Note: the PDK is modified. The flow below ran on ASAP7 with modified .lib files, in which the cells' delays, pin capacitances and power were randomly rescaled. The results are therefore not those of the original ASAP7. The other PDK files (.lef, .gds, wire RC) are unchanged.

### src/rtl/trig_pulse_sched.sv
// Multi-channel timestamp-driven pulse scheduler: 2-stage delay adder, per-channel due-time FIFOs and pulse generators.
// Define TRIG_SCHED_STATS_EN to build the per-channel fired/missed/overflow statistics counters.
module trig_pulse_sched #(
    parameter int g_num_channels   = 4,
    parameter int g_fifo_depth     = 16,
    parameter int g_coarse_bits    = 28,
    parameter int g_cycles_per_sec = 125000000,
    parameter int g_width_bits     = 8
) (
    input  logic                                                            clk_sys_i,
    input  logic                                                            rst_i,
    input  logic [g_coarse_bits-1:0]                                        tm_cycles_i,
    input  logic                                                            tm_valid_i,
    input  logic                                                            trig_valid_i,
    input  logic [((g_num_channels > 1) ? $clog2(g_num_channels) : 1)-1:0] trig_ch_i,
    input  logic [g_coarse_bits-1:0]                                        trig_cycles_i,
    input  logic [g_num_channels-1:0]                                       enable_i,
    input  logic [g_num_channels*g_coarse_bits-1:0]                         delay_i,
    input  logic [g_num_channels*g_width_bits-1:0]                          width_i,
    output logic [g_num_channels-1:0]                                       pulse_o,
    output logic [g_num_channels-1:0]                                       fifo_full_o,
    input  logic                                                            stat_clr_i,
    output logic [g_num_channels*16-1:0]                                    stat_fired_o,
    output logic [g_num_channels*16-1:0]                                    stat_missed_o,
    output logic [g_num_channels*16-1:0]                                    stat_ovf_o
);
    localparam int              CH_W   = (g_num_channels > 1) ? $clog2(g_num_channels) : 1;
    localparam int              AW     = $clog2(g_fifo_depth);
    localparam int              CB     = g_coarse_bits;
    localparam logic [CB:0]     CPS    = (CB+1)'(g_cycles_per_sec);
    localparam logic [CB:0]     HALF   = CPS >> 1;
    localparam logic [AW:0]     DEPTH  = (AW+1)'(g_fifo_depth);
    localparam logic [CH_W:0]   NUM_CH = (CH_W+1)'(g_num_channels);

    logic [CB-1:0]           delay_s [g_num_channels];
    logic [g_width_bits-1:0] width_s [g_num_channels];
    logic                    ch_ok_s;
    logic                    s1_vld_r;
    logic [CH_W-1:0]         s1_ch_r;
    logic [CB:0]             s1_sum_r;
    logic [CB-1:0]           s2_due_s;
    logic                    s2_vld_r;
    logic [CH_W-1:0]         s2_ch_r;
    logic [CB-1:0]           s2_due_r;

    assign ch_ok_s = ({1'b0, trig_ch_i} < NUM_CH);

    // Ingress stage 1: qualify the strobe and add the channel's coarse delay
    always_ff @(posedge clk_sys_i) begin
        if (rst_i) begin
            s1_vld_r <= 1'b0;
            s1_ch_r  <= {CH_W{1'b0}};
            s1_sum_r <= {(CB+1){1'b0}};
        end else begin
            s1_vld_r <= trig_valid_i && ch_ok_s && enable_i[trig_ch_i];
            s1_ch_r  <= trig_ch_i;
            s1_sum_r <= {1'b0, trig_cycles_i} + {1'b0, delay_s[trig_ch_i]};
        end
    end

    // Fold the sum back into the current second
    always_comb begin
        if (s1_sum_r >= CPS) begin
            s2_due_s = CB'(s1_sum_r - CPS);
        end else begin
            s2_due_s = s1_sum_r[CB-1:0];
        end
    end

    // Ingress stage 2: holds the due time for the push; a channel disabled meanwhile loses it
    always_ff @(posedge clk_sys_i) begin
        if (rst_i) begin
            s2_vld_r <= 1'b0;
            s2_ch_r  <= {CH_W{1'b0}};
            s2_due_r <= {CB{1'b0}};
        end else begin
            s2_vld_r <= s1_vld_r && enable_i[s1_ch_r];
            s2_ch_r  <= s1_ch_r;
            s2_due_r <= s2_due_s;
        end
    end

`ifndef TRIG_SCHED_STATS_EN
    logic stat_clr_unused_s;
    assign stat_clr_unused_s = stat_clr_i;
`endif

    for (genvar c = 0; c < g_num_channels; c++) begin : g_ch
        localparam logic [CH_W-1:0] MY_CH = CH_W'(c);

        logic [CB-1:0]           mem_r [g_fifo_depth];
        logic [AW-1:0]           wr_ptr_r;
        logic [AW-1:0]           rd_ptr_r;
        logic [AW:0]             count_r;
        logic [AW:0]             count_s;
        logic                    full_r;
        logic                    full_s;
        logic                    push_req_s;
        logic                    push_s;
        logic                    pop_s;
        logic                    fire_s;
        logic                    late_s;
        logic [CB-1:0]           head_s;
        logic [CB:0]             diff_s;
        logic [g_width_bits-1:0] wlen_s;
        logic [g_width_bits-1:0] cnt_r;
        logic [g_width_bits-1:0] cnt_s;
        logic                    pulse_r;

        assign delay_s[c]  = delay_i[c*CB +: CB];
        assign width_s[c]  = width_i[c*g_width_bits +: g_width_bits];
        assign full_s      = (count_r == DEPTH);
        assign push_req_s  = s2_vld_r && (s2_ch_r == MY_CH) && enable_i[c];
        assign push_s      = push_req_s && !full_s;
        assign pop_s       = fire_s || late_s;
        assign count_s     = count_r + {{AW{1'b0}}, push_s} - {{AW{1'b0}}, pop_s};
        assign pulse_o[c]     = pulse_r;
        assign fifo_full_o[c] = full_r;

        // Head classification: modular distance to the due time decides FIRE, LATE or WAIT
        always_comb begin
            head_s = mem_r[rd_ptr_r];
            fire_s = 1'b0;
            late_s = 1'b0;
            if (head_s >= tm_cycles_i) begin
                diff_s = {1'b0, head_s} - {1'b0, tm_cycles_i};
            end else begin
                diff_s = {1'b0, head_s} + CPS - {1'b0, tm_cycles_i};
            end
            if (enable_i[c] && tm_valid_i && (count_r != {(AW+1){1'b0}})) begin
                if (diff_s == {(CB+1){1'b0}}) begin
                    fire_s = 1'b1;
                end else if (diff_s > HALF) begin
                    late_s = 1'b1;
                end else begin
                    fire_s = 1'b0;
                end
            end else begin
                late_s = 1'b0;
            end
        end

        // FIFO storage, written on accepted pushes only
        always_ff @(posedge clk_sys_i) begin
            if (push_s) begin
                mem_r[wr_ptr_r] <= s2_due_r;
            end
        end

        // FIFO pointers; a disabled channel is held flushed
        always_ff @(posedge clk_sys_i) begin
            if (rst_i || !enable_i[c]) begin
                wr_ptr_r <= {AW{1'b0}};
                rd_ptr_r <= {AW{1'b0}};
                count_r  <= {(AW+1){1'b0}};
                full_r   <= 1'b0;
            end else begin
                if (push_s) begin
                    wr_ptr_r <= wr_ptr_r + AW'(1);
                end
                if (pop_s) begin
                    rd_ptr_r <= rd_ptr_r + AW'(1);
                end
                count_r <= count_s;
                full_r  <= (count_s == DEPTH);
            end
        end

        // Remaining pulse length; FIRE reloads it so a retrigger extends without a gap
        always_comb begin
            if (width_s[c] == {g_width_bits{1'b0}}) begin
                wlen_s = {{(g_width_bits-1){1'b0}}, 1'b1};
            end else begin
                wlen_s = width_s[c];
            end
            if (fire_s) begin
                cnt_s = wlen_s;
            end else if (cnt_r != {g_width_bits{1'b0}}) begin
                cnt_s = cnt_r - {{(g_width_bits-1){1'b0}}, 1'b1};
            end else begin
                cnt_s = {g_width_bits{1'b0}};
            end
        end

        // Pulse output register
        always_ff @(posedge clk_sys_i) begin
            if (rst_i || !enable_i[c]) begin
                cnt_r   <= {g_width_bits{1'b0}};
                pulse_r <= 1'b0;
            end else begin
                cnt_r   <= cnt_s;
                pulse_r <= (cnt_s != {g_width_bits{1'b0}});
            end
        end

`ifdef TRIG_SCHED_STATS_EN
        logic        ovf_s;
        logic [15:0] fired_r;
        logic [15:0] missed_r;
        logic [15:0] ovf_r;

        assign ovf_s = push_req_s && full_s;

        // Saturating event counters; clear wins over a same-cycle increment
        always_ff @(posedge clk_sys_i) begin
            if (rst_i || stat_clr_i) begin
                fired_r  <= 16'd0;
                missed_r <= 16'd0;
                ovf_r    <= 16'd0;
            end else begin
                if (fire_s && (fired_r != 16'hFFFF)) begin
                    fired_r <= fired_r + 16'd1;
                end
                if (late_s && (missed_r != 16'hFFFF)) begin
                    missed_r <= missed_r + 16'd1;
                end
                if (ovf_s && (ovf_r != 16'hFFFF)) begin
                    ovf_r <= ovf_r + 16'd1;
                end
            end
        end

        assign stat_fired_o[c*16 +: 16]  = fired_r;
        assign stat_missed_o[c*16 +: 16] = missed_r;
        assign stat_ovf_o[c*16 +: 16]    = ovf_r;
`else
        assign stat_fired_o[c*16 +: 16]  = 16'd0;
        assign stat_missed_o[c*16 +: 16] = 16'd0;
        assign stat_ovf_o[c*16 +: 16]    = 16'd0;
`endif
    end

endmodule

### config.mk
export PLATFORM = asap7
export DESIGN_NAME = trig_pulse_sched
export DESIGN_NICKNAME = d
export VERILOG_FILES = /design/src/rtl/trig_pulse_sched.sv
export SDC_FILE = /design/constraint.sdc
export NUM_CORES = 2
export LEC_CHECK = 0
export CAP_MARGIN = 20
export CELL_PAD_IN_SITES_DETAIL_PLACEMENT = 0
export CELL_PAD_IN_SITES_GLOBAL_PLACEMENT = 2
export CORE_UTILIZATION = 39
export CORNER = TC
export DETAILED_ROUTE_END_ITERATION = 16
export DONT_BUFFER_PORTS = 1
export PLACE_DENSITY_LB_ADDON = 0.05
export SLEW_MARGIN = 20
export SYNTH_ARGS = -nofsm -noshare
export SYNTH_HDL_FRONTEND = slang
export SYNTH_SLANG_ARGS = --single-unit
export TC_NLDM_LIB_FILES = /design/modified/asap7sc7p5t_AO_RVT_TT_nldm_211120.lib /design/modified/asap7sc7p5t_INVBUF_RVT_TT_nldm_220122.lib /design/modified/asap7sc7p5t_OA_RVT_TT_nldm_211120.lib /design/modified/asap7sc7p5t_SIMPLE_RVT_TT_nldm_211120.lib /design/modified/asap7sc7p5t_SEQ_RVT_TT_nldm_220123.lib
### constraint.sdc
# times in ps, capacitances in fF
create_clock -name clk_sys_i -period 1010 [get_ports clk_sys_i]
set_clock_uncertainty 5 [all_clocks]
set_input_delay 0 -clock clk_sys_i [delete_from_list [all_inputs] [get_ports clk_sys_i]]
set_output_delay 0 -clock clk_sys_i [all_outputs]
set_load 1 [all_outputs]
### asap7_excerpts/config.mk
# From asap7/config.mk (excerpt)
# The design's config.mk overrides what is set with ?=.
export DONT_USE_CELLS          = *x1p*_ASAP7* *xp*_ASAP7*
export DONT_USE_CELLS          += SDF* ICG*
export MIN_ROUTING_LAYER       ?= M2
export MIN_CLK_ROUTING_LAYER   ?= M4
export MAX_ROUTING_LAYER       ?= M7
### asap7_excerpts/tech.lef
# From asap7/lef/asap7_tech_1x_201209.lef (excerpt)
LAYER M1
  TYPE ROUTING ;
  DIRECTION VERTICAL ;
  PITCH 0.036 ;
  WIDTH 0.018 ;
END M1
LAYER M2
  TYPE ROUTING ;
  DIRECTION HORIZONTAL ;
  WIDTH 0.018 ;
  PITCH 0.045 0.036 ;
END M2
LAYER M3
  TYPE ROUTING ;
  DIRECTION VERTICAL ;
  PITCH 0.036 ;
  WIDTH 0.018 ;
END M3
LAYER M4
  TYPE ROUTING ;
  DIRECTION HORIZONTAL ;
  PITCH 0.048 ;
  WIDTH 0.024 ;
END M4
LAYER M5
  TYPE ROUTING ;
  DIRECTION VERTICAL ;
  PITCH 0.048 ;
  WIDTH 0.024 ;
END M5
LAYER M6
  TYPE ROUTING ;
  DIRECTION HORIZONTAL ;
  PITCH 0.064 ;
  WIDTH 0.032 ;
END M6
LAYER M7
  TYPE ROUTING ;
  DIRECTION VERTICAL ;
  PITCH 0.064 ;
  WIDTH 0.032 ;
  TYPE ROUTING ;
  DIRECTION VERTICAL ;
END M7
# From asap7/lef/asap7sc7p5t_28_R_1x_220121a.lef (excerpt)
SITE asap7sc7p5t
  CLASS CORE ;
  SIZE 0.054 BY 0.270 ;
END asap7sc7p5t
### asap7_excerpts/setRC.tcl
# From asap7/setRC.tcl (excerpt)
# kohm/um and fF/um, for estimates until the routed wires are extracted.
set_layer_rc -layer M2 -resistance 4.62311E-02 -capacitance 1.84542E-01
set_layer_rc -layer M3 -resistance 3.63251E-02 -capacitance 1.53955E-01
set_layer_rc -layer M4 -resistance 2.03083E-02 -capacitance 1.89434E-01
set_layer_rc -layer M5 -resistance 1.93005E-02 -capacitance 1.71593E-01
set_layer_rc -layer M6 -resistance 1.18619E-02 -capacitance 1.76146E-01
set_layer_rc -layer M7 -resistance 1.25311E-02 -capacitance 1.47030E-01
set_wire_rc -signal -resistance 3.23151E-02 -capacitance 1.73323E-01
set_wire_rc -clock -resistance 5.13971E-02 -capacitance 1.44549E-01
### asap7_excerpts/modified/cells.lib
/* Modified .lib (not the original ASAP7 values) */
/* An excerpt, not the whole library; the values are the modified ones that the flow read. It holds,
   for a selection of cell families, the type with the most instances after synthesis. It also
   covers part of the worst setup path after synthesis. Some of that path's arcs have their delay
   table, with only the index points near the path's slews and loads. Of an arc's conditions, only
   those that set its delay on the path are kept. Further tables are examples, with their first few
   index points only. Units and nominal conditions, the same in each file, are given once. Other
   cells, attributes and tables are omitted. */
/* /design/modified/asap7sc7p5t_AO_RVT_TT_nldm_211120.lib (modified) */
library (asap7sc7p5t_AO_RVT_TT_nldm_211120) {
  delay_model : table_lookup;
  capacitive_load_unit (1,ff);
  leakage_power_unit : "1pW";
  time_unit : "1ps";
  voltage_unit : "1V";
  input_threshold_pct_fall : 50;
  input_threshold_pct_rise : 50;
  nom_voltage : 0.7;
  output_threshold_pct_fall : 50;
  output_threshold_pct_rise : 50;
  slew_lower_threshold_pct_fall : 10;
  slew_lower_threshold_pct_rise : 10;
  slew_upper_threshold_pct_fall : 90;
  slew_upper_threshold_pct_rise : 90;
  lu_table_template (delay_template_7x7_x1) {
    variable_1 : input_net_transition;
    variable_2 : total_output_net_capacitance;
  }
  power_lut_template (power_template_7x7_x1) {
    variable_1 : input_transition_time;
    variable_2 : total_output_net_capacitance;
  }
  cell (AO222x2_ASAP7_75t_R) {
    area : 0.17496;
    pin (Y) {
      direction : output;
      function : "(A1 * A2) + (B1 * B2) + (C1 * C2)";
      max_capacitance : 92.16;
      timing () {
        related_pin : "B1";
        timing_sense : positive_unate;
        timing_type : combinational;
        when : "(A1 * !A2 * B2 * C1 * !C2)";
        cell_fall (delay_template_7x7_x1) {
          index_1 ("10, 20, 40");
          index_2 ("1.44, 2.88, 5.76");
          values ( \
            "32.4048, 35.7445, 40.985", \
            "34.172, 37.4972, 42.7941", \
            "37.9065, 41.2429, 46.5141" \
          );
        }
      }
    }
    pin (A1) {
      direction : input;
      capacitance : 0.476724;
    }
    pin (A2) {
      direction : input;
      capacitance : 0.447759;
    }
    pin (B1) {
      direction : input;
      capacitance : 0.473626;
    }
    pin (B2) {
      direction : input;
      capacitance : 0.43417;
    }
    pin (C1) {
      direction : input;
      capacitance : 0.512555;
    }
    pin (C2) {
      direction : input;
      capacitance : 0.474835;
    }
  }
  cell (AOI21x1_ASAP7_75t_R) {
    area : 0.11664;
    leakage_power () {
      value : 232.335;
    }
    pin (Y) {
      direction : output;
      function : "(!A1 * !B) + (!A2 * !B)";
      max_capacitance : 23.04;
      internal_power () {
        related_pin : "B";
        when : "(!A1 * !A2)";
        rise_power (power_template_7x7_x1) {
          index_1 ("5, 10");
          index_2 ("0.36, 0.72");
          values ( \
            "0.284096, 0.288516", \
            "0.277661, 0.28316" \
          );
        }
      }
    }
    pin (A1) {
      direction : input;
      capacitance : 0.967892;
    }
    pin (A2) {
      direction : input;
      capacitance : 0.838061;
    }
    pin (B) {
      direction : input;
      capacitance : 0.986902;
    }
  }
}
/* /design/modified/asap7sc7p5t_INVBUF_RVT_TT_nldm_220122.lib (modified) */
library (asap7sc7p5t_INVBUF_RVT_TT_nldm_211120) {
  lu_table_template (delay_template_7x7_x1) {
    variable_1 : input_net_transition;
    variable_2 : total_output_net_capacitance;
  }
  cell (BUFx2_ASAP7_75t_R) {
    area : 0.0729;
    leakage_power () {
      value : 159.618;
    }
    pin (Y) {
      direction : output;
      function : "A";
      max_capacitance : 92.16;
      timing () {
        related_pin : "A";
        timing_sense : positive_unate;
        timing_type : combinational;
        cell_rise (delay_template_7x7_x1) {
          index_1 ("5, 10, 20, 40");
          index_2 ("2.88, 5.76, 11.52");
          values ( \
            "23.159, 29.9919, 43.0732", \
            "25.1123, 32.0704, 45.0739", \
            "28.8319, 35.6347, 48.6351", \
            "35.0752, 41.9489, 55.0049" \
          );
        }
      }
    }
    pin (A) {
      direction : input;
      capacitance : 0.496879;
    }
  }
  cell (INVx1_ASAP7_75t_R) {
    area : 0.04374;
    leakage_power () {
      value : 94.6438;
    }
    pin (Y) {
      direction : output;
      function : "!A";
      max_capacitance : 46.08;
      timing () {
        related_pin : "A";
        timing_sense : negative_unate;
        timing_type : combinational;
        cell_rise (delay_template_7x7_x1) {
          index_1 ("5, 10");
          index_2 ("0.72, 1.44");
          values ( \
            "7.39065, 10.5301", \
            "9.30832, 12.429" \
          );
        }
      }
    }
    pin (A) {
      direction : input;
      capacitance : 0.483544;
    }
  }
}
/* /design/modified/asap7sc7p5t_OA_RVT_TT_nldm_211120.lib (modified) */
library (asap7sc7p5t_OA_RVT_TT_nldm_211120) {
  lu_table_template (delay_template_7x7_x1) {
    variable_1 : input_net_transition;
    variable_2 : total_output_net_capacitance;
  }
  cell (OA211x2_ASAP7_75t_R) {
    area : 0.11664;
    pin (Y) {
      direction : output;
      function : "(A1 * B * C) + (A2 * B * C)";
      max_capacitance : 92.16;
      timing () {
        related_pin : "B";
        timing_sense : positive_unate;
        timing_type : combinational;
        when : "(A1 * A2 * C)";
        cell_fall (delay_template_7x7_x1) {
          index_1 ("5, 10, 20");
          index_2 ("1.44, 2.88");
          values ( \
            "33.3355, 37.1441", \
            "34.9936, 38.8342", \
            "38.129, 41.951" \
          );
        }
      }
    }
    pin (A1) {
      direction : input;
      capacitance : 0.351426;
    }
    pin (A2) {
      direction : input;
      capacitance : 0.372174;
    }
    pin (B) {
      direction : input;
      capacitance : 0.283545;
    }
    pin (C) {
      direction : input;
      capacitance : 0.291207;
    }
  }
  cell (OA21x2_ASAP7_75t_R) {
    area : 0.10206;
    leakage_power () {
      value : 238.281;
    }
    pin (Y) {
      direction : output;
      function : "(A1 * B) + (A2 * B)";
      max_capacitance : 92.16;
    }
    pin (A1) {
      direction : input;
      capacitance : 0.399372;
    }
    pin (A2) {
      direction : input;
      capacitance : 0.421122;
    }
    pin (B) {
      direction : input;
      capacitance : 0.412311;
    }
  }
}
/* /design/modified/asap7sc7p5t_SIMPLE_RVT_TT_nldm_211120.lib (modified) */
library (asap7sc7p5t_SIMPLE_RVT_TT_nldm_211120) {
  lu_table_template (delay_template_7x7_x1) {
    variable_1 : input_net_transition;
    variable_2 : total_output_net_capacitance;
  }
  power_lut_template (power_template_7x7_x1) {
    variable_1 : input_transition_time;
    variable_2 : total_output_net_capacitance;
  }
  cell (AND2x2_ASAP7_75t_R) {
    area : 0.08748;
    leakage_power () {
      value : 354.993;
    }
    pin (Y) {
      direction : output;
      function : "(A * B)";
      max_capacitance : 92.16;
      timing () {
        related_pin : "B";
        timing_sense : positive_unate;
        timing_type : combinational;
        cell_rise (delay_template_7x7_x1) {
          index_1 ("5, 10");
          index_2 ("1.44, 2.88");
          values ( \
            "13.1834, 15.6398", \
            "14.3086, 16.7602" \
          );
        }
      }
      internal_power () {
        related_pin : "B";
        rise_power (power_template_7x7_x1) {
          index_1 ("5, 10, 20");
          index_2 ("1.44, 2.88");
          values ( \
            "0.255642, 0.267215", \
            "0.250704, 0.26215", \
            "0.24181, 0.248453" \
          );
        }
      }
    }
    pin (A) {
      direction : input;
      capacitance : 0.497826;
    }
    pin (B) {
      direction : input;
      capacitance : 0.542112;
    }
  }
  cell (MAJx2_ASAP7_75t_R) {
    area : 0.13122;
    leakage_power () {
      value : 241.868;
    }
    pin (Y) {
      direction : output;
      function : "(A * B) + (A * C) + (B * C)";
      max_capacitance : 92.16;
      timing () {
        related_pin : "C";
        timing_sense : positive_unate;
        timing_type : combinational;
        when : "(A * !B)";
        cell_rise (delay_template_7x7_x1) {
          index_1 ("10, 20, 40");
          index_2 ("1.44, 2.88, 5.76");
          values ( \
            "24.8519, 28.6627, 35.2189", \
            "27.4275, 31.2157, 37.7654", \
            "31.7711, 35.6168, 42.2103" \
          );
        }
      }
    }
    pin (A) {
      direction : input;
      capacitance : 0.549809;
    }
    pin (B) {
      direction : input;
      capacitance : 1.03749;
    }
    pin (C) {
      direction : input;
      capacitance : 0.882289;
    }
  }
  cell (NAND2x1_ASAP7_75t_R) {
    area : 0.08748;
    leakage_power () {
      value : 110.395;
    }
    pin (Y) {
      direction : output;
      function : "(!A) + (!B)";
      max_capacitance : 46.08;
      timing () {
        related_pin : "A";
        timing_sense : negative_unate;
        timing_type : combinational;
        cell_rise (delay_template_7x7_x1) {
          index_1 ("5, 10");
          index_2 ("0.72, 1.44");
          values ( \
            "7.26397, 9.33891", \
            "8.46475, 10.6078" \
          );
        }
      }
    }
    pin (A) {
      direction : input;
      capacitance : 0.792146;
    }
    pin (B) {
      direction : input;
      capacitance : 0.792265;
    }
  }
  cell (NOR2x1_ASAP7_75t_R) {
    area : 0.08748;
    leakage_power () {
      value : 113.247;
    }
    pin (Y) {
      direction : output;
      function : "(!A * !B)";
      max_capacitance : 46.08;
      timing () {
        related_pin : "A";
        timing_sense : negative_unate;
        timing_type : combinational;
        cell_rise (delay_template_7x7_x1) {
          index_1 ("10, 20");
          index_2 ("1.44, 2.88, 5.76");
          values ( \
            "15.042, 21.1814, 33.3293", \
            "18.0323, 24.2046, 36.383" \
          );
        }
      }
    }
    pin (A) {
      direction : input;
      capacitance : 0.720979;
    }
    pin (B) {
      direction : input;
      capacitance : 0.73237;
    }
  }
  cell (OR3x1_ASAP7_75t_R) {
    area : 0.08748;
    leakage_power () {
      value : 166.949;
    }
    pin (Y) {
      direction : output;
      function : "(A) + (B) + (C)";
      max_capacitance : 46.08;
      timing () {
        related_pin : "C";
        timing_sense : positive_unate;
        timing_type : combinational;
        cell_fall (delay_template_7x7_x1) {
          index_1 ("10, 20, 40");
          index_2 ("0.72, 1.44, 2.88");
          values ( \
            "21.5148, 24.1764, 28.5795", \
            "23.0602, 25.7182, 30.1031", \
            "25.7893, 28.4734, 32.8887" \
          );
        }
      }
    }
    pin (A) {
      direction : input;
      capacitance : 0.603339;
    }
    pin (B) {
      direction : input;
      capacitance : 0.564123;
    }
    pin (C) {
      direction : input;
      capacitance : 0.564415;
    }
  }
  cell (TIELOx1_ASAP7_75t_R) {
    area : 0.04374;
    leakage_power () {
      value : 2.11916;
    }
    pin (L) {
      direction : output;
      function : "0";
    }
  }
  cell (XNOR2x2_ASAP7_75t_R) {
    area : 0.16038;
    leakage_power () {
      value : 380.825;
    }
    pin (Y) {
      direction : output;
      function : "(A * B) + (!A * !B)";
      max_capacitance : 92.16;
      timing () {
        related_pin : "A";
        timing_sense : positive_unate;
        timing_type : combinational;
        when : "B";
        cell_rise (delay_template_7x7_x1) {
          index_1 ("5, 10");
          index_2 ("1.44, 2.88, 5.76");
          values ( \
            "18.3222, 21.4143, 26.7245", \
            "19.2882, 22.3799, 27.6912" \
          );
        }
      }
    }
    pin (A) {
      direction : input;
      capacitance : 0.690585;
    }
    pin (B) {
      direction : input;
      capacitance : 0.667647;
    }
  }
}
/* /design/modified/asap7sc7p5t_SEQ_RVT_TT_nldm_220123.lib (modified) */
library (asap7sc7p5t_SEQ_RVT_TT_nldm_220123) {
  lu_table_template (delay_template_7x7) {
    variable_1 : input_net_transition;
    variable_2 : total_output_net_capacitance;
  }
  power_lut_template (passive_power_template_7x1) {
    variable_1 : input_transition_time;
  }
  cell (DFFHQNx1_ASAP7_75t_R) {
    area : 0.2916;
    leakage_power () {
      value : 542.179;
    }
    pin (QN) {
      direction : output;
      function : "IQN";
      max_capacitance : 46.08;
      timing () {
        related_pin : "CLK";
        timing_sense : non_unate;
        timing_type : rising_edge;
        cell_rise (delay_template_7x7) {
          index_1 ("5, 10");
          index_2 ("0.72, 1.44");
          values ( \
            "54.3873, 60.0399", \
            "56.3891, 62.0481" \
          );
        }
      }
    }
    pin (CLK) {
      direction : input;
      capacitance : 0.469989;
      internal_power () {
        when : "(!D * !QN)";
        fall_power (passive_power_template_7x1) {
          index_1 ("5, 10");
          values ( \
            "0.866494, 0.861312" \
          );
        }
      }
    }
    pin (D) {
      direction : input;
      capacitance : 0.553234;
    }
    ff (IQN,IQNN) {
      clocked_on : "CLK";
      next_state : "!D";
    }
  }
}
Results with the modified .lib:
Word-level counts from Yosys, hierarchy flattened
Memory sizes are Yosys's and may differ from the RTL's. A register that Yosys moved wholly into a read port is not among the register bits.
Index checks and enable logic that the tools add are counted.
- reductions and logical operators: 59
- order comparisons: 12
- eq/ne operators: 11
- add/subtract/negate cells: 34
- multiplexer cells: 60
- bitwise gates (word level): 1
- operators with widths (cell ; number):
    28-bit by 27-bit adder with 29-bit output (second input constant) ; 4
    29-bit by 26-bit > comparator with 1-bit output (second input constant) ; 4
    29-bit zero test ; 4
    29-bit two-way mux ; 4
    28-bit by 28-bit subtractor with 29-bit output ; 4
    29-bit by 28-bit subtractor with 29-bit output ; 4
    28-bit greater-or-equal comparator ; 4
    8-bit two-way mux ; 12
    28-bit two-way mux ; 3
    8-bit nonzero test ; 8
    28-bit binary-select mux with 2-bit select ; 1
    5-bit == test (second input constant) ; 8
    4-bit by 1-bit adder with 4-bit output (second input constant) ; 8
    8-bit zero test ; 4
    4-bit two-way mux ; 8
    8-bit by 1-bit subtractor with 8-bit output (second input constant) ; 4
    1-bit two-way mux ; 30
    28-bit by 28-bit adder with 29-bit output ; 1
    29-bit by 27-bit greater-or-equal comparator with 1-bit output (second input constant) ; 1
    28-bit by 27-bit subtractor with 28-bit output (second input constant) ; 1
    1-bit logical AND ; 22
    5-bit by 1-bit adder with 5-bit output ; 4
    5-bit nonzero test ; 4
    5-bit by 1-bit subtractor with 5-bit output ; 4
    9 further kinds ; 26
- word-level logic and storage cells: 211
- output and inout port bits: 200
- bits in writable memories: 1792
- memories: 4
- register bits after elaboration: 155
- bits of input ports: 211
- memory list (name ; depth ; width ; read ports ; clocked after Yosys merged registers in ; wr ports ; line ; text):
    g_ch[0].mem_r ; 16 ; 28 ; 1 ; 1 ; 1 ; 91 ; logic [CB-1:0] mem_r [g_fifo_depth];
    g_ch[1].mem_r ; 16 ; 28 ; 1 ; 1 ; 1 ; 91 ;
    g_ch[2].mem_r ; 16 ; 28 ; 1 ; 1 ; 1 ; 91 ;
    g_ch[3].mem_r ; 16 ; 28 ; 1 ; 1 ; 1 ; 91 ;

Logic depth before layout (Yosys ltp)
- word-level depth: 10
- depth in mapped cells: 40
- depth with buffers taken out: 34

Worst setup path before layout
OpenSTA, ideal clock, no wires.
- path type: input -> register
- start point: input trig_ch_i[1] (netlist name)
- end point: register s1_sum_r[28]
- required time: 990.5 ps
- library setup time: 14.5 ps
- slack: 20.6 ps
- buffers on the path: 8
- cell stages on the path: 37
- arrival time: 969.8 ps
- cells stage by stage: BUFx2 -> BUFx2 -> BUFx2 -> BUFx2 -> BUFx2 -> BUFx2 -> BUFx2 -> BUFx2 -> NAND2x1 -> OA211x2 -> NOR2x1 -> MAJx2 -> MAJx2 -> FAx1 -> FAx1 -> INVx1 -> FAx1 -> INVx1 -> FAx1 -> INVx1 -> OA33x2 -> AO32x1 -> MAJx2 -> AO221x1 -> OA211x2 -> OR3x1 -> AO222x2 -> AO221x1 -> NAND2x1 -> AO21x1 -> MAJx2 -> MAJx2 -> MAJx2 -> MAJx2 -> MAJx2 -> MAJx2 -> AND2x2
- longest elaborated chain between the ends: 5
- ends and longest elaborated chain (what ; line ; text):
    start: declaration ; 15 ; input logic [((g_num_channels > 1) ? $clog2(g_num_channels) : 1)-1:0] trig_ch_i,
    2-bit NOT with 3-bit output (implied by the code) ; 57 ; s1_sum_r <= {1'b0, trig_cycles_i} + {1'b0, delay_s[trig_ch_i]};
    28-bit binary-select mux with 2-bit select ; 57 ;
    28-bit two-way mux (implied by the code) (2 in a row) ; 57 ;
    28-bit by 28-bit adder with 29-bit output ; 57 ;
    end signal: assignment ; 53 ; s1_sum_r <= {(CB+1){1'b0}};
    end signal: assignment ; 57 ;
    end: declaration ; 40 ; logic [CB:0] s1_sum_r;
Every way passes these cells. The select of a mux whose other input is x is not followed.
A chain may end at the register's enable or synchronous reset.

Final worst setup path
- start point: input trig_ch_i[1] (netlist name)
- end point: register s1_sum_r[27]
The elaborated chain is that of the path after synthesis.

The excerpt's cells in the synthesized netlist
- instances and area (cell type ; number ; area (sq um)):
    AND2x2 ; 2190 ; 191.581
    DFFHQNx1 ; 1963 ; 572.411
    AOI21x1 ; 1896 ; 221.149
    BUFx2 ; 1389 ; 101.258
    NAND2x1 ; 458 ; 40.066
    OR3x1 ; 370 ; 32.368
    INVx1 ; 365 ; 15.965
    OA21x2 ; 284 ; 28.985
    OA211x2 ; 257 ; 29.976
    XNOR2x2 ; 252 ; 40.416
    NOR2x1 ; 227 ; 19.858
    MAJx2 ; 85 ; 11.154
    AO222x2 ; 4 ; 0.700
    TIELOx1 ; 1 ; 0.044
    other types (38) ; 4174 ; 448.947
    total ; 13915 ; 1754.878

Cell delays on the worst setup path before layout
OpenSTA, ideal clock, no wires.
- path type: input -> register
- arrival at the input port: 0.0 ps
- arcs (cell type ; timing arc ; edges ; input slew (ps) ; load capacitance (fF) ; cell delay (ps)):
    BUFx2 ; A -> Y ; rise -> rise ; 0.0 ; 5.06 ; 26.3
    BUFx2 ; A -> Y ; rise -> rise ; 29.3 ; 6.44 ; 40.1
    BUFx2 ; A -> Y ; rise -> rise ; 36.3 ; 5.40 ; 39.9
    BUFx2 ; A -> Y ; rise -> rise ; 31.5 ; 4.76 ; 36.9
    BUFx2 ; A -> Y ; rise -> rise ; 28.3 ; 5.70 ; 38.1
    BUFx2 ; A -> Y ; rise -> rise ; 32.7 ; 4.83 ; 37.4
    BUFx2 ; A -> Y ; rise -> rise ; 28.7 ; 5.46 ; 37.7
    BUFx2 ; A -> Y ; rise -> rise ; 31.5 ; 5.10 ; 37.7
    NAND2x1 ; A -> Y ; rise -> fall ; 29.9 ; 0.28 ; 7.1
    OA211x2 ; B -> Y ; fall -> fall ; 5.8 ; 0.72 ; 31.7
    NOR2x1 ; A -> Y ; fall -> rise ; 12.5 ; 2.60 ; 20.7
    MAJx2 ; C -> Y ; rise -> rise ; 29.4 ; 0.88 ; 28.0
    (+13 left out) ; - ; - ; - ; - ; -
    OR3x1 ; C -> Y ; fall -> fall ; 12.0 ; 0.96 ; 22.7
    AO222x2 ; B1 -> Y ; fall -> fall ; 10.0 ; 0.93 ; 31.2
    AO221x1 ; B1 -> Y ; fall -> fall ; 10.6 ; 0.76 ; 21.7
    NAND2x1 ; A -> Y ; fall -> rise ; 9.5 ; 0.49 ; 7.7
    AO21x1 ; B -> Y ; rise -> rise ; 8.1 ; 1.57 ; 14.0
    MAJx2 ; C -> Y ; rise -> rise ; 14.0 ; 0.88 ; 24.4
    MAJx2 ; C -> Y ; rise -> rise ; 10.6 ; 1.57 ; 25.3
    MAJx2 ; C -> Y ; rise -> rise ; 13.8 ; 0.88 ; 24.4
    MAJx2 ; C -> Y ; rise -> rise ; 10.7 ; 1.57 ; 25.4
    MAJx2 ; C -> Y ; rise -> rise ; 13.8 ; 0.88 ; 24.4
    MAJx2 ; C -> Y ; rise -> rise ; 10.6 ; 0.54 ; 22.6
    AND2x2 ; B -> Y ; rise -> rise ; 9.1 ; 0.55 ; 12.6
- arrival time: 969.8 ps
- required time: 990.5 ps
- slack: 20.6 ps

Results with the modified .lib:
==> metrics.cfg <==
[cells_and_area]
drive_gt1_frac=0.3521
stdcell_area_sq_mm=0.001844
layout_commonest_cell=AND2x2
most-common-layout-cells=AND2x2 (2190), DFFHQNx1 (1926), AOI21x1 (1897), AO21x1 (1145), AND3x1 (1078)
nNetsFinal=14276
n_fill_cell=21745
post-route-util=0.4108
final_cells=14848
syn2layout_area_growth_pct=5.051
insertedDiodeCount=0

[floorplanning]
core.rowCount=248
die_h_um=69.08
io_pins=411
core_sq_mm=0.004487
start_util=0.3911
die_w_um=69.08
die-area_sq_mm=0.004772

[clock_network]
cts-root-buf=BUFx16f
clk_pin_slew_ps=17
htree_levels=3
clock_sinks=1963
cts_tree=built
numCtsBuffers=124
insertion_delay_ps=152
clockBufferDepth=4

[synthesis]
synth_ff_type=DFFHQNx1
syn_inst=13915
syn_avg_cell_area_sq_um=0.1261
syn_area_sq_mm=0.001755
ys_types=52
synth_warnings=1
async_flop_share=0
synth-seq-area-share=0.3262
ys_seq_elements=1963

[routing]
first_iter_violations=2650
dr.pass1.iters=5
wl_per_cell_um=4.044
via_per_inst=9.061
drc=0
vias=134542
wl_um=60050
postRouteAntennaNets=0

[worst_hold_path]
holdCritStartpoint=enable_i[0]
holdPathStages=5
hold_class=primary input to register
min_to=g_ch[0].count_r[4]

[timing]
fin_crit_sh=0.9855
hold_ws_ps=25.56
rsz0062_at_grt=true
tightest_slew_ps=257.1
worst_slack_ps=14.69
period_minus_slack_ps=995.3
finalSetupViolCount=0
finalHoldViolations=0
max_slew_margin=0.1966
setup_tns_ps=0
timing.fmax_mhz=1005
slew_violations=0

[worst_setup_path]
slowest_stage=FAx1
required_ps=1143
cp-start-kind=primary input
slowest_delay_ps=62
r2r.worst_path.cells=28
ff2ff_setup_slack_ps=15
critPathCaptureType=register
reg2reg_to=g_ch[2].full_r
crit_arrival_ps=1129
crit_fanout=69
crit_type=primary input to register
cp_common_cell=BUFx2

[global_routing]
grtUsageTotal=0.1442
grt_pass1_vias=115702
grt_overflow=0
grt_pass1_wl_um=81780
grt_max_degree=83

[place]
pre_cts_ws_ps=24.92
placed_cells=13701
place_hpwl_um=41010
place_area_sq_mm=0.001709
routabilityCongestion=0.5988
port_buffers=0

[power]
power_density_mw_per_mm2=4175
total_power_mw=7.697
ir_drop_mv=1.887
p_leak_nw=3670

[job]
max-cap-violations=0

[run_status]
status=finished clean

## Yosys cell counts (all sizes together) (81+ instances only)
cell type / n / share of area
OA21: 284 / 0.017
AND3: 1078 / 0.054
NOR3: 90 / 0.0082
DFFHQN: 1963 / 0.33
NAND3: 81 / 0.0074
AO21: 1146 / 0.057
AND2: 2190 / 0.11
OAI21: 190 / 0.013
OR4: 204 / 0.012
MAJ: 85 / 0.0064
AO22: 237 / 0.018
AOI21: 1896 / 0.13
OA211: 257 / 0.017
NOR2: 230 / 0.012
OR2: 218 / 0.011
NAND2: 458 / 0.023
INV: 373 / 0.0094
AOI22: 173 / 0.014
BUF: 1466 / 0.062
AND4: 202 / 0.012
XNOR2: 254 / 0.023
OR3: 370 / 0.018
## worst max-delay path by stage
stage                       startpoint        endpoint  slack (ps)  cells past startpoint
after floorplan           trig_ch_i[1]    s1_sum_r[28]          21                     37
after global placement        register  g_ch[2].full_r          28                     30
after detailed placement      register  g_ch[2].full_r          25                     28
after CTS                     register  g_ch[1].full_r         0.3                     28
after global routing      trig_ch_i[1]    s1_sum_r[27]         -11                     46
final                     trig_ch_i[1]    s1_sum_r[27]          15                     46
## final cells by class
type / instances / area, sq um / share of cell area
multi-input cells: 10113 / 1057 / 0.5732
flip-flops and latches: 1963 / 573.5 / 0.3111
repair buffers: 1237 / 101.8 / 0.05520
clock buffers: 145 / 55.96 / 0.03035
well taps: 746 / 21.75 / 0.01180
inverters: 373 / 16.75 / 0.009087
clock inverters: 79 / 8.675 / 0.004706
tie cells: 192 / 8.398 / 0.004555
## sequential cells by signal, indices dropped and copies added (netlist names), 2 cells and up, named ones only
| signal | cells |
|---|---|
| g_ch.mem_r | 1792 |
| g_ch.cnt_r | 32 |
| s1_sum_r | 29 |
| s2_due_r | 28 |
| g_ch.count_r | 20 |
| g_ch.rd_ptr_r | 16 |
| g_ch.wr_ptr_r | 16 |
| g_ch.full_r | 4 |
| g_ch.pulse_r | 4 |
| s1_ch_r | 2 |
| s2_ch_r | 2 |
## what timing repair did
action	4_1_cts	5_1_grt
endpoints found under the hold margin	1021	0
hold buffers	881	0
setup endpoints to repair	0	13
setup buffers	0	26
## logic make-up after synthesis
family	after synthesis	share of synthesized area
AO/OA/AOI/OAI	4456	0.2889
XOR/XNOR	323	0.02954
adder cells (fa/ha/maj)	146	0.01345
buffers and inverters	1839	0.07170
flip-flops	1963	0.3262
other	1	0.00002492
AND/OR/NAND/NOR	5187	0.2703
## power breakdown
part	internal, mW	total [mW]	leakage (nW)	switching [mW]
clock network	1.25	2.13	120	0.883
logic	1.03	1.90	2550	0.862
registers	3.59	3.67	996	0.0818
total	5.87	7.70	3670	1.83
## critical path, delay by kind of cell
family	cells	cell delay (ps)
AO/OA/AOI/OAI	9	204
buffers and inverters	19	419
AND/OR/NAND/NOR	6	102
adder cells (fa/ha/maj)	11	345
XOR/XNOR	1	27
## routing by layer
metal | track usage | wire length (um)
M5 | 0.02285 | 1458
M7 | 0 | 1
M4 | 0.04416 | 5814
M3 | 0.2970 | 29090
M6 | 0 | 1
M2 | 0.3360 | 23680
Power figures use the tool's default switching activity.
